<file path="config.mk">
export PLATFORM = asap7
export DESIGN_NAME = program_loader_ctrl_flat
export DESIGN_NICKNAME = d
export VERILOG_FILES = /design/src/rtl/program_loader_ctrl_if.sv /design/src/rtl/program_loader_ctrl.sv /design/src/flat_wrapper.sv
export SDC_FILE = /design/constraint.sdc
export NUM_CORES = 1
export LEC_CHECK = 0
export BUFFER_PORTS_ARGS = -buffer_cell BUFx2_ASAP7_75t_R
export CORE_AREA = 1.2 1.2 16.9 17.1
export CORNER = TC
export CTS_BUF_LIST = BUFx16f_ASAP7_75t_R
export DETAILED_ROUTE_END_ITERATION = 8
export DIE_AREA = 0 0 18.1 18.3
export GPL_TIMING_DRIVEN = 0
export PLACE_DENSITY_LB_ADDON = 0.2
export SLEW_MARGIN = 20
export SYNTH_ARGS = -nofsm -noshare
export SYNTH_HDL_FRONTEND = slang
export SYNTH_SLANG_ARGS = --single-unit
export TNS_END_PERCENT = 20
</file>
<file path="constraint.sdc">
# times in ps, capacitances in fF
create_clock -name clk -period 820 [get_ports clk]
set_input_delay 41 -clock clk [delete_from_list [all_inputs] [get_ports clk]]
set_output_delay 41 -clock clk [all_outputs]
set_load 0.5 [all_outputs]
</file>
<file path="src/rtl/program_loader_ctrl_if.sv">
// program_loader_ctrl_if
// Groups the loader's byte-stream handshake and its instruction-memory byte
// write port into one bundle.
// Signals:
//   rx_valid, rx_data   byte offered by the host/UART receiver
//   rx_ready            loader accepts the byte on this edge
//   pmem_write_*        byte write port into program_memory
// Modports:
//   master  the loader side: consumes the stream and drives the memory port
//   slave   the host/memory side: drives the stream and observes the writes
interface program_loader_ctrl_if #(
  parameter int XLEN_WIDTH = 32
);
  logic                  rx_valid;
  logic [7:0]            rx_data;
  logic                  rx_ready;
  logic [XLEN_WIDTH-1:0] pmem_write_address;
  logic                  pmem_write_enable;
  logic [7:0]            pmem_write_data;

  modport master (
    input  rx_valid, rx_data,
    output rx_ready, pmem_write_address, pmem_write_enable, pmem_write_data
  );

  modport slave (
    output rx_valid, rx_data,
    input  rx_ready, pmem_write_address, pmem_write_enable, pmem_write_data
  );
endinterface

</file>
<file path="src/rtl/program_loader_ctrl.sv">
// program_loader_ctrl
// Boot-time sequencer for the byte-writable instruction memory. Takes a
// length-prefixed image (4-byte little-endian LEN, then LEN data bytes) off a
// valid/ready byte stream, writes the data sequentially from address 0 and
// keeps the core stalled until the image has landed.
// Optional feature: define PROGRAM_LOADER_CHECKSUM_EN to require a trailing
// two's-complement checksum byte after the data; without it the load
// completes straight after the last data byte.
// Ports:
//   clk, reset     system clock, synchronous active-high reset
//   start          one-cycle restart pulse, honoured only in DONE/ERROR
//   bus            stream handshake + memory byte write port (master modport)
//   cpu_hold       core stall, high in every state except DONE
//   load_done      image loaded (and verified when checksum is enabled)
//   load_error     image rejected; sticky until start or reset
//   bytes_written  data bytes accepted in the current load
//
// state | meaning
// HDR   | collecting the 4 LEN bytes
// DATA  | writing LEN data bytes to memory
// CHK   | waiting for the checksum byte (checksum build only)
// FLUSH | one idle cycle so the last write strobe completes
// DONE  | image in place, core released
// ERROR | image rejected, core held
module program_loader_ctrl #(
  parameter int MEM_BYTES  = 1024,
  parameter int XLEN_WIDTH = 32
) (
  input  logic                  clk,
  input  logic                  reset,
  input  logic                  start,
  program_loader_ctrl_if.master bus,
  output logic                  cpu_hold,
  output logic                  load_done,
  output logic                  load_error,
  output logic [31:0]           bytes_written
);
  localparam int PTR_W = $clog2(MEM_BYTES) + 1;

  typedef enum logic [2:0] {
    S_HDR,
    S_DATA,
`ifdef PROGRAM_LOADER_CHECKSUM_EN
    S_CHK,
`endif
    S_FLUSH,
    S_DONE,
    S_ERROR
  } state_e;

  state_e           state_q, state_d;
  logic [1:0]       hdr_cnt_q, hdr_cnt_d;
  logic [31:0]      len_q, len_d;
  logic [PTR_W-1:0] ptr_q, ptr_d;
  logic [PTR_W-1:0] addr_q, addr_d;
  logic [7:0]       wdata_q, wdata_d;
  logic             we_q, we_d;
  logic [31:0]      bw_q, bw_d;
  logic             rx_ready_q, rx_ready_d;
  logic             hold_q, hold_d;
  logic             done_q, done_d;
  logic             err_q, err_d;
`ifdef PROGRAM_LOADER_CHECKSUM_EN
  logic [7:0]       sum_q, sum_d;
`endif

  logic        accept;
  logic [31:0] len_full;
  logic        last_byte;

  // rx_ready is a register, so the handshake has no rx_valid->rx_ready path.
  assign accept    = bus.rx_valid && rx_ready_q;
  // LEN as it will be once the current (4th) header byte lands in [31:24].
  assign len_full  = {bus.rx_data, len_q[23:0]};
  assign last_byte = (32'(ptr_q) + 32'd1) == len_q;

  always_comb begin
    state_d   = state_q;
    hdr_cnt_d = hdr_cnt_q;
    len_d     = len_q;
    ptr_d     = ptr_q;
    addr_d    = addr_q;
    wdata_d   = wdata_q;
    we_d      = 1'b0;
    bw_d      = bw_q;
`ifdef PROGRAM_LOADER_CHECKSUM_EN
    sum_d     = sum_q;
`endif

    case (state_q)
      S_HDR: begin
        if (accept) begin
          len_d[{hdr_cnt_q, 3'b000} +: 8] = bus.rx_data;
          hdr_cnt_d = hdr_cnt_q + 2'd1;
          if (hdr_cnt_q == 2'd3) begin
            if (len_full == 32'd0 || len_full > 32'(MEM_BYTES)) begin
              state_d = S_ERROR;
            end else begin
              state_d = S_DATA;
              ptr_d   = '0;
`ifdef PROGRAM_LOADER_CHECKSUM_EN
              sum_d   = 8'd0;
`endif
            end
          end
        end
      end

      S_DATA: begin
        if (accept) begin
          we_d    = 1'b1;
          addr_d  = ptr_q;
          wdata_d = bus.rx_data;
          ptr_d   = ptr_q + PTR_W'(1);
          bw_d    = bw_q + 32'd1;
`ifdef PROGRAM_LOADER_CHECKSUM_EN
          sum_d   = sum_q + bus.rx_data;
          if (last_byte) state_d = S_CHK;
`else
          if (last_byte) state_d = S_FLUSH;
`endif
        end
      end

`ifdef PROGRAM_LOADER_CHECKSUM_EN
      S_CHK: begin
        // The check byte is consumed but never written to memory.
        if (accept) begin
          if (8'(sum_q + bus.rx_data) == 8'd0) state_d = S_FLUSH;
          else                                 state_d = S_ERROR;
        end
      end
`endif

      S_FLUSH: state_d = S_DONE;

      S_DONE, S_ERROR: begin
        if (start) begin
          state_d   = S_HDR;
          hdr_cnt_d = 2'd0;
          len_d     = 32'd0;
          bw_d      = 32'd0;
        end
      end

      default: state_d = S_HDR;
    endcase

    // Status outputs are registered from the next state.
    rx_ready_d = (state_d == S_HDR) || (state_d == S_DATA)
`ifdef PROGRAM_LOADER_CHECKSUM_EN
                 || (state_d == S_CHK)
`endif
                 ;
    hold_d = (state_d != S_DONE);
    done_d = (state_d == S_DONE);
    err_d  = (state_d == S_ERROR);
  end

  always_ff @(posedge clk) begin
    if (reset) begin
      state_q    <= S_HDR;
      hdr_cnt_q  <= 2'd0;
      len_q      <= 32'd0;
      ptr_q      <= '0;
      addr_q     <= '0;
      wdata_q    <= 8'd0;
      we_q       <= 1'b0;
      bw_q       <= 32'd0;
      rx_ready_q <= 1'b1;
      hold_q     <= 1'b1;
      done_q     <= 1'b0;
      err_q      <= 1'b0;
`ifdef PROGRAM_LOADER_CHECKSUM_EN
      sum_q      <= 8'd0;
`endif
    end else begin
      state_q    <= state_d;
      hdr_cnt_q  <= hdr_cnt_d;
      len_q      <= len_d;
      ptr_q      <= ptr_d;
      addr_q     <= addr_d;
      wdata_q    <= wdata_d;
      we_q       <= we_d;
      bw_q       <= bw_d;
      rx_ready_q <= rx_ready_d;
      hold_q     <= hold_d;
      done_q     <= done_d;
      err_q      <= err_d;
`ifdef PROGRAM_LOADER_CHECKSUM_EN
      sum_q      <= sum_d;
`endif
    end
  end

  assign bus.rx_ready           = rx_ready_q;
  assign bus.pmem_write_enable  = we_q;
  assign bus.pmem_write_address = XLEN_WIDTH'(addr_q);
  assign bus.pmem_write_data    = wdata_q;
  assign cpu_hold               = hold_q;
  assign load_done              = done_q;
  assign load_error             = err_q;
  assign bytes_written          = bw_q;
endmodule

</file>
<file path="src/flat_wrapper.sv">
// flat-port wrapper written by rule: the top's interface ports become plain ports
module program_loader_ctrl_flat 
#(
  parameter int MEM_BYTES  = 1024,
  parameter int XLEN_WIDTH = 32
)
  (clk, reset, start, cpu_hold, load_done, load_error, bytes_written, bus_rx_valid, bus_rx_data, bus_rx_ready, bus_pmem_write_address, bus_pmem_write_enable, bus_pmem_write_data);
  program_loader_ctrl_if #(.XLEN_WIDTH(XLEN_WIDTH)) bus_i ();
  input  logic clk;
  input  logic reset;
  input  logic start;
  output logic cpu_hold;
  output logic load_done;
  output logic load_error;
  output logic [31:0] bytes_written;
  input wire logic [$bits(bus_i.rx_valid)-1:0] bus_rx_valid;
  input wire logic [$bits(bus_i.rx_data)-1:0] bus_rx_data;
  output wire logic [$bits(bus_i.rx_ready)-1:0] bus_rx_ready;
  output wire logic [$bits(bus_i.pmem_write_address)-1:0] bus_pmem_write_address;
  output wire logic [$bits(bus_i.pmem_write_enable)-1:0] bus_pmem_write_enable;
  output wire logic [$bits(bus_i.pmem_write_data)-1:0] bus_pmem_write_data;
  assign bus_i.rx_valid = bus_rx_valid;
  assign bus_i.rx_data = bus_rx_data;
  assign bus_rx_ready = bus_i.rx_ready;
  assign bus_pmem_write_address = bus_i.pmem_write_address;
  assign bus_pmem_write_enable = bus_i.pmem_write_enable;
  assign bus_pmem_write_data = bus_i.pmem_write_data;
  program_loader_ctrl #(.MEM_BYTES(MEM_BYTES), .XLEN_WIDTH(XLEN_WIDTH)) u_core (.clk(clk), .reset(reset), .start(start), .bus(bus_i), .cpu_hold(cpu_hold), .load_done(load_done), .load_error(load_error), .bytes_written(bytes_written));
endmodule
</file>
==> results of run 1 <==
[cell families after synthesis]
| family | after synthesis | share of synthesized area (%) |
|---|---|---|
| other | 1 | 0.0545 |
| AOI/OAI and AO/OA | 156 | 22.9 |
| DFF | 103 | 37.4 |
| xor gates and xnor gates | 14 | 2.82 |
| buffers and inverters | 171 | 11.5 |
| and+or+nand+nor | 217 | 25.3 |
[power by group]
group	internal [W]	leakage (nW)	total, W	switching, W
Combinational	0.0000115	63.0	0.0000243	0.0000128
Sequential	0.000153	22.6	0.000155	0.00000196
Clock	0.0000851	5.37	0.000143	0.0000576
[layout by cell type (no fill, tap or decap), types with 2 or more instances in the layout]
| cell type | netlist | layout |
|---|---|---|
| AO32x1 | 5 | 5 |
| AO21x1 | 42 | 42 |
| OR5x1 | 8 | 8 |
| BUFx16f | 0 | 10 |
| BUFx2 | 57 | 124 |
| TIELOx1 | 1 | 21 |
| OA21x2 | 9 | 9 |
| AND4x1 | 17 | 17 |
| OR4x1 | 23 | 23 |
| OR3x1 | 37 | 37 |
| INVx1 | 113 | 113 |
| AND2x2 | 42 | 42 |
| NAND2x1 | 28 | 28 |
| AOI211x1 | 4 | 4 |
| INVx3 | 0 | 2 |
| OAI21x1 | 15 | 15 |
| OA211x2 | 27 | 27 |
| NAND3x1 | 3 | 3 |
| NOR2x1 | 15 | 15 |
| DFFHQNx1 | 103 | 103 |
| XOR2x2 | 2 | 2 |
| XNOR2x2 | 11 | 11 |
| AO22x1 | 32 | 32 |
| AO211x2 | 3 | 3 |
| AO31x2 | 3 | 3 |
| INVx2 | 0 | 2 |
| OR2x2 | 7 | 7 |
| AND5x1 | 5 | 5 |
| AOI21x1 | 13 | 13 |
| AND3x1 | 29 | 29 |
[state kept, by name, summed over array words and instances (netlist names)]
| signal | flops |
|---|---|
| u_core.ptr_q | 11 |
| u_core.state_q | 2 |
| u_core.len_q | 32 |
| u_core.load_error | 1 |
| u_core.bytes_written | 32 |
| u_core.bus.pmem_write_enable | 1 |
| u_core.addr_q | 11 |
| u_core.bus.pmem_write_data | 8 |
| u_core.load_done | 1 |
| u_core.cpu_hold | 1 |
| u_core.hdr_cnt_q | 2 |
| u_core.bus.rx_ready | 1 |
[critical path, stage by stage, from the launching register on]
cell      delay [ps]
DFFHQNx1          73
AND2x2            36
NAND2x1           32
AO21x1            25
BUFx2             32
AND2x2            28
BUFx2             35
BUFx2             43
AND3x2            35
[through the flow]
step | total power, W | cell area (um2) | worst slack [ps]
after floorplan | 0.000178 | 81.1 | 484
after global placement | 0.000183 | 89.3 | 464
after detailed placement | 0.000183 | 89.3 | 463
after CTS | 0.000324 | 92.8 | 469
after global routing | 0.000330 | 92.8 | 457
final | 0.000322 | 92.8 | 469
[layout make-up]
class | instances | area (um2)
plain buffers | 58 | 4.24
clock buffers | 10 | 3.21
clock inverters | 4 | 0.262
fillers | 1196 | 152
inverters | 113 | 4.94
multi-input cells | 387 | 40.9
flip-flops and latches | 103 | 30.0
well taps | 116 | 3.38
tie cells | 21 | 0.919
repair buffers | 67 | 4.88
[layer usage]
layer | part of all wire, % | track usage [%] | vias up
M7 | 0 | 0 | -
M5 | 2.8 | 1.65 | 2
M4 | 7.7 | 1.95 | 53
M1 | - | - | 2420
M2 | 44 | 16.0 | 3231
M6 | 0 | 0 | 0
M3 | 46 | 12.3 | 280
[how the worst min path moves through the flow]
stage	depth (start not counted)	slack (ps)	start	to
6_report	2	26	bus_rx_data[4]	u_core.len_q[28]
5_1_grt	2	27	bus_rx_data[4]	u_core.len_q[28]
4_1_cts	2	24	bus_rx_data[4]	u_core.len_q[28]
3_5_place_dp	2	66	u_core.len_q[25]	u_core.len_q[25]
3_3_place_gp	2	65	u_core.len_q[31]	u_core.len_q[31]
2_1_floorplan	1	50	bus_rx_data[0]	u_core.len_q[24]
==> impl_metrics.tcl, run 1 <==
set metrics [dict create \
    outcome "completed" \
    die_w_um 18.1 \
    dpl.cell_count 865 \
    crit_start "u_core.state_q[1]" \
    relSlewSlack_pct 78.0 \
    final_util_pct 38.0 \
    path_class "reg -> reg" \
    synth_area_leader_cell "DFFHQNx1" \
    hold_viol 0 \
    vias 5986 \
    p_leak_nw 91.0 \
    syn_to_final_growth_pct 15.7 \
    min_period_ps 351 \
    htree_levels 3 \
    drt_first_pass_iters 3 \
    fp.dieH_um 18.3 \
    netlist.area_leader.share_pct 37.4 \
    grt_max_degree 16 \
    timing.rr.end "u_core.bytes_written[31]" \
    ant_nets 0 \
    clkSinkCount 103 \
    m3_length_um 815 \
    yosys.cell_types.count 35 \
    fin_nets 772 \
    powerDensity_nw_per_um2 3470 \
    async_reset_ff_share_pct 0 \
    wirelength_mm 1.79 \
    peakVddDrop_uv 1490 \
    synth_most_common_cell "INVx1" \
    dieArea_um2 331 \
    cts_hold_buf 0 \
    cts_setup_buffers 0 \
    cp.arrival_ps 389 \
    hold_ws_ps 26.4 \
    num_rows 58 \
    synth_cells 662 \
    drtIter0Drc 93 \
    fin_setup_tns_ps 0 \
    cts_buffers 9 \
    finalSetupViolCount 0 \
    drv_slew 0 \
    ys_ff_latch 103 \
    ys_warn_count 1 \
    critPathRequiredTime_ps 858 \
    fmax_mhz 2850 \
    grt-ovfl-total 0 \
    place_congestion 0.557 \
    grt_pass1_wl_mm 2.84 \
    insertion_delay_ps 49 \
    rrSetupSlack_ps 469 \
    worstRegToRegCells 8 \
    post_cts_resized 0 \
    tightestPinTransition_ps 70.5 \
    timing.final.crit_share_pct 42.8 \
    root_buffer "BUFx16f" \
    layout.cells.non_filler 879 \
    avgSynthCellArea_um2 0.121 \
    grt_setup_unrepaired "false" \
    cp_max_fo 10 \
    routedWlPerCell_um 2.03 \
    worstSetupStartpointType "register" \
    clockBufferDepth 2 \
    cts_tree "done" \
    ys_seq_area_share_pct 37.4 \
    m2_length_um 782 \
    maxCapViolCount 0 \
    diodes 0 \
    regToRegStartpoint "u_core.state_q[1]" \
    crit_end "u_core.bytes_written[31]" \
    synth_area_leaders "DFFHQNx1, INVx1, AO22x1" \
    io_buffers 67 \
    ios 89 \
    drive_gt1_share_pct 32.2 \
    core_region_area_um2 244 \
    synth_ff_type "DFFHQNx1" \
    netlist_area_um2 80.2 \
    grt_pass1_vias 5553 \
    path_clk_slew_ps 12 \
    endpoint_kind "register" \
    initial_core_util_pct 32.8 \
    fin_skew_ps 4.80 \
    yosys-top-cells-count "INVx1, DFFHQNx1, BUFx2" \
    holdCritPathClass "in -> reg" \
    hpwl_mm 1.38 \
    drc 0 \
    track_usage_pct 6.53 \
    wl_m4_um 138 \
    vias_per_cell 6.81 \
]
(Power assumes the default switching activity.)
==> run 2: changes to the inputs <==
--- a/config.mk
+++ b/config.mk
@@ -5,12 +5,13 @@
 export SDC_FILE = /design/constraint.sdc
 export NUM_CORES = 1
 export LEC_CHECK = 0
+export ABC_AREA = 1
 export BUFFER_PORTS_ARGS = -buffer_cell BUFx2_ASAP7_75t_R
-export CORE_AREA = 1.2 1.2 16.9 17.1
+export CORE_AREA = 1.2 1.2 17.1 17.3
 export CORNER = TC
 export CTS_BUF_LIST = BUFx16f_ASAP7_75t_R
 export DETAILED_ROUTE_END_ITERATION = 8
-export DIE_AREA = 0 0 18.1 18.3
+export DIE_AREA = 0 0 18.3 18.5
 export GPL_TIMING_DRIVEN = 0
 export PLACE_DENSITY_LB_ADDON = 0.2
 export SLEW_MARGIN = 20
==> constraint.sdc (replaced) <==
# times in ps, capacitances in fF
create_clock -name clk -period 330 [get_ports clk]
set_input_delay 16.5 -clock clk [delete_from_list [all_inputs] [get_ports clk]]
set_output_delay 16.5 -clock clk [all_outputs]
set_load 0.5 [all_outputs]
==> run 2 against run 1 <==
  * Worst hold slack worse by 23 ps
  * Critical endpoint is now u_core.bus.rx_ready
  * Clock skew up 0.84 ps
  * Critical path type unchanged
  * Worst setup slack worse by 460 ps
  * Design area rose by 3.9%
  * Fmax is 8.2% higher
==> impl_metrics.tcl, run 2 <==
set metrics [dict create \
    synth_compound_area_share_pct 19.7 \
    synth_area_leader_cell "DFFHQNx1" \
    min_period_ps 325 \
    yosys.cell_types.count 36 \
    drtIter0Drc 80 \
    netlist_area_um2 82.0 \
    grt_pass1_vias 5453 \
    synth_ff_type "DFFHQNx1" \
    yosys-top-cells-count "INVx1, DFFHQNx1, NAND2x1" \
    rrSetupSlack_ps 5 \
    fill_cells 1304 \
    hold_ws_ps 2.94 \
    final_util_pct 38.3 \
    p_leak_nw 91.5 \
    synthAdderAreaFrac_pct 0 \
    cp_max_fo 9 \
    peakVddDrop_uv 3600 \
    synth_area_leaders "DFFHQNx1, NAND2x1, INVx1" \
    grt-ovfl-total 0 \
    wirelength_mm 1.74 \
    syn_to_final_growth_pct 17.7 \
    drc 0 \
    track_usage_pct 6.25 \
    ys_ff_latch 103 \
    core_region_area_um2 252 \
    ant_nets 0 \
    drv_slew 0 \
    netlist.area_leader.share_pct 36.6 \
    fp.dieH_um 18.5 \
    dieArea_um2 339 \
    cts_tree "done" \
    fin_skew_ps 5.64 \
    finalSetupViolCount 0 \
    fin_nets 810 \
    diodes 0 \
    drive_gt1_share_pct 31.1 \
    register_area_um2 30.0 \
    synthSimpleGateAreaFrac_pct 30.8 \
    drt_first_pass_iters 3 \
    hpwl_mm 1.32 \
    grt_pass1_wl_mm 2.73 \
    avgSynthCellArea_um2 0.118 \
    num_rows 59 \
    finalInstanceArea_um2 96.5 \
    path_clk_slew_ps 14 \
    holdCritPathClass "in -> reg" \
    min_from "bus_rx_data[6]" \
    hold_viol 0 \
    async_reset_ff_share_pct 0 \
    power.total_w 0.000863 \
    placed_area_um2 91.1 \
    path_class "reg -> reg" \
    layout_common_cells "INVx1, BUFx2, DFFHQNx1, NAND2x1, NOR2x1" \
    clockBufferDepth 2 \
    clkSinkCount 103 \
    place_congestion 0.554 \
    vias_per_cell 6.25 \
    vias 5758 \
    whs_path_depth 2 \
    io_buffers 66 \
    synth_comb_area_leader "simple AND/OR/NAND/NOR gates" \
    hold-path-endpoint "u_core.len_q[30]" \
    ys_seq_area_share_pct 36.6 \
    powerDensity_nw_per_um2 8950 \
    grt_setup_unrepaired "true" \
    htree_levels 3 \
    die_w_um 18.3 \
    cp.arrival_ps 360 \
    tightestPinTransition_ps 122 \
    initial_core_util_pct 32.5 \
    regToRegStartpoint "u_core.ptr_q[2]" \
    root_buffer "BUFx16f" \
    routedWlPerCell_um 1.89 \
    worstSetupStartpointType "register" \
    insertion_delay_ps 51 \
    cts_buffers 9 \
    relSlewSlack_pct 61.9 \
    ys_warn_count 1 \
    synthXorXnorAreaFrac_pct 1.19 \
    fmax_mhz 3080 \
    ios 89 \
    endpoint_kind "register" \
    final_common_cell "INVx1" \
    grt_max_degree 18 \
    outcome "completed" \
    timing.rr.end "u_core.bus.rx_ready" \
    critPathRequiredTime_ps 365 \
    worstRegToRegCells 11 \
    maxCapViolCount 0 \
    multi_input_area_um2 43.0 \
    synth_cells 697 \
    synth_most_common_cell "INVx1" \
    timing.final.crit_share_pct 98.3 \
]
run 2: cell types whose count changed in the layout (fill, tap and decap cells not counted), sizes merged, moves of 23 or more:
cell   previous run  this run
AO21             42         6
AO22             32         0
AO32              5        32
INV             117       140
NAND2            28        77
NOR2             15        56
OA21              9        46
OR3              37         8
run 2: final cells by class:
type	instances	share of cell area [%]
clock buffer	12	3.99
clock inverter	4	0.559
inverter	137	6.27
multi-input combinational	412	44.6
timing repair buffer	70	5.40
tie	21	0.952
tap	118	3.57
buffer	44	3.58
sequential	103	31.1
run 2: cells by family (layout without fill, tap and decap cells):
| kind of cell | Yosys count | in the layout |
|---|---|---|
| and+or+nand+nor | 261 | 261 |
| buffers and inverters | 181 | 267 |
| AOI/OAI and AO/OA | 145 | 145 |
| DFF | 103 | 103 |
| xor gates and xnor gates | 6 | 6 |
| other | 1 | 21 |
run 2: worst max-delay path, stage by stage, from the launching register on:
cell	delay, ps
DFFHQNx1	69
NOR2x1	31
NAND2x2	19
NOR2x2	35
NAND2x1	24
NAND2x1	26
NOR2x1	15
OAI21x1	15
NOR2x1	14
NAND3x1	26
OAI21x1	20
NOR2x2	11
run 2: worst max-delay path by stage:
| stage | from | to |
|---|---|---|
| floorplan | u_core.state_q[0] | u_core.bytes_written[12] |
| global placement | u_core.state_q[0] | u_core.bytes_written[27] |
| detailed placement | u_core.state_q[0] | u_core.bytes_written[27] |
| CTS | u_core.state_q[0] | u_core.bytes_written[23] |
| global route | u_core.ptr_q[2] | u_core.bus.rx_ready |
| finish | u_core.ptr_q[2] | u_core.bus.rx_ready |
run 2: report_power, final:
part           leakage (nW)  switching, W   total, W  internal, W
sequential             22.6    0.00000450   0.000384     0.000379
clock                  6.49      0.000157   0.000412     0.000255
combinational          62.4     0.0000376  0.0000677    0.0000300
run 2: through the flow:
stage	setup TNS, ps	setup WS, ps	std cells
floorplan	0	16.7	717
global placement	-29.9	-8.37	901
detailed placement	-42.5	-11.5	901
CTS	-14.9	-7.25	918
global route	-17.3	-8.62	921
finish	0	5.45	921
run 2: routing by layer:
| metal | GRT usage (%) | part of all wire [%] | routed length (um) |
|---|---|---|---|
| M7 | 0 | 0 | 0 |
| M6 | 0 | 0 | 0 |
| M5 | 1.38 | 2.2 | 39 |
| M4 | 1.74 | 5.5 | 95 |
| M3 | 12.2 | 47 | 823 |
| M2 | 15.0 | 45 | 780 |
run 2: timing repair:
item | CTS | global route
endpoints found under the hold margin | 1 | 0
cloned | 0 | 0
endpoints found under the setup margin | 7 | 10
hold buffers | 1 | 0
pin swaps | 1 | 3
resized for setup | 3 | 5
setup buffers | 0 | 3
==> run 3: changes to the inputs <==
--- a/config.mk
+++ b/config.mk
@@ -14,6 +14,7 @@
 export DIE_AREA = 0 0 18.3 18.5
 export GPL_TIMING_DRIVEN = 0
 export PLACE_DENSITY_LB_ADDON = 0.2
+export SETUP_SLACK_MARGIN = 10.0
 export SLEW_MARGIN = 20
 export SYNTH_ARGS = -nofsm -noshare
 export SYNTH_HDL_FRONTEND = slang
==> run 3 against run 2 <==
  * Flip-flop and latch count unchanged
  * Clock power about the same
  * Worst setup slack improved by 12 ps
  * Critical path depth unchanged
  * Die area unchanged
  * Combinational power about the same
  * Power about the same
  * Via count increased by 0.64%
  * Highest routed layer unchanged
==> impl_metrics.tcl, run 3 (synthesis gave the netlist of run 2 again) <==
set metrics [dict create \
    outcome "completed" \
    place_congestion 0.554 \
    drt_first_pass_iters 4 \
    wl_m4_um 98 \
    tightestPinTransition_ps 121 \
    layout_common_cells "INVx1, BUFx2, DFFHQNx1, NAND2x1, NOR2x1" \
    clockBufferDepth 2 \
    m2_length_um 787 \
    htree_levels 3 \
    fin_setup_tns_ps 0 \
    grt_setup_unrepaired "true" \
    cts_tree "done" \
    cp_max_fo 9 \
    io_buffers 66 \
    initial_core_util_pct 32.5 \
    holdCritPathClass "in -> reg" \
    relSlewSlack_pct 62.0 \
    grt_max_degree 18 \
    grt_pass1_vias 5484 \
    fin_nets 817 \
    fp.dieH_um 18.5 \
    cts_buffers 9 \
    dieArea_um2 339 \
    track_usage_pct 6.28 \
    finalSetupViolCount 0 \
    min_period_ps 312 \
    root_buffer "BUFx16f" \
    drc 0 \
    die_w_um 18.3 \
    fmax_mhz 3200 \
    powerDensity_nw_per_um2 8880 \
    m3_length_um 829 \
    final_util_pct 38.6 \
    vias_per_cell 6.24 \
    clkSinkCount 103 \
    drtIter0Drc 85 \
    insertion_delay_ps 51 \
    hpwl_mm 1.32 \
    drv_slew 0 \
    maxCapViolCount 0 \
    vias 5795 \
    fin_skew_ps 5.87 \
    ant_nets 0 \
    timing.final.crit_share_pct 94.7 \
    fill_cells 1314 \
    num_rows 59 \
    worstSetupStartpointType "register" \
    wirelength_mm 1.75 \
    routedWlPerCell_um 1.89 \
    p_leak_nw 93.1 \
    grt_pass1_wl_mm 2.74 \
    final_common_cell "INVx1" \
    diodes 0 \
    syn_to_final_growth_pct 18.6 \
    hold_viol 0 \
    core_region_area_um2 252 \
    cp.arrival_ps 342 \
    grt-ovfl-total 0 \
    critPathRequiredTime_ps 360 \
    endpoint_kind "register" \
    peakVddDrop_uv 3600 \
    path_class "reg -> reg" \
    ios 89 \
    path_clk_slew_ps 16 \
    drive_gt1_share_pct 32.0 \
]
run 3: power breakdown:
part | switching [W] | internal [W]
combinational | 0.0000376 | 0.0000301
sequential | 0.00000451 | 0.000379
clock | 0.000157 | 0.000255
run 3: critical path: stages, from the launching register on:
cell and delay [ps]:
DFFHQNx1 69, AND3x1 26, BUFx4f 25, NAND2x2 16, OAI21x1 18, BUFx6f 24, NAND3x2 24, NOR2x2 17
AND2x2 27, NAND2x1 18, NAND2x1 14, AOI21x1 13
run 3: routing by layer:
| metal | up-vias | track usage, % | part of all wire (%) |
|---|---|---|---|
| M4 | 50 | 1.74 | 5.6 |
| M2 | 3120 | 15.1 | 45 |
| M6 | 0 | 0 | 0 |
| M7 | - | 0 | 0 |
| M1 | 2421 | - | - |
| M5 | 0 | 1.38 | 2.2 |
| M3 | 204 | 12.3 | 47 |
run 3: worst paths after layout:
kind / startpoint / slack (ps) / end / cells past startpoint
worst max register to register: u_core.load_error / 18 / u_core.bytes_written[23] / 11
worst min-delay path: bus_rx_data[4] / 3 / u_core.len_q[28] / 2
worst max-delay path: u_core.load_error / 18 / u_core.bytes_written[23] / 11
worst min register to register: u_core.bytes_written[25] / 52 / u_core.bytes_written[25] / 1
run 3: area by class of cell:
cell class / count / area [um2] / area share, %
Buffer: 44 / 3.47 / 3.57
Multi-Input combinational cell: 413 / 43.1 / 44.3
Timing Repair Buffer: 76 / 5.79 / 5.96
Clock buffer: 12 / 3.85 / 3.96
Tap cell: 118 / 3.44 / 3.54
Inverter: 137 / 6.07 / 6.24
Clock inverter: 4 / 0.539 / 0.555
Tie cell: 21 / 0.919 / 0.945
Sequential cell: 103 / 30.0 / 30.9
run 3: per-stage QoR:
step | hold WS (ps) | instances | area, um2 | total power, W | worst slack (ps)
floorplan | 26.9 | 717 | 82.8 | 0.000449 | 16.7
global placement | 43.5 | 901 | 91.1 | 0.000462 | -8.37
detailed placement | 42.9 | 901 | 91.1 | 0.000462 | -11.5
CTS | 0.743 | 922 | 96.2 | 0.000869 | 4.55
global route | 2.33 | 928 | 97.2 | 0.000884 | 6.28
finish | 2.89 | 928 | 97.2 | 0.000863 | 17.6
run 3: repair_timing:
| action | CTS | global route |
|---|---|---|
| endpoints found under the setup margin | 19 | 38 |
| hold endpoints to repair | 1 | 0 |
| setup buffers | 4 | 5 |
| resized for setup | 4 | 8 |
| gates cloned | 0 | 1 |
| pin swaps | 2 | 9 |
| hold buffers | 1 | 0 |
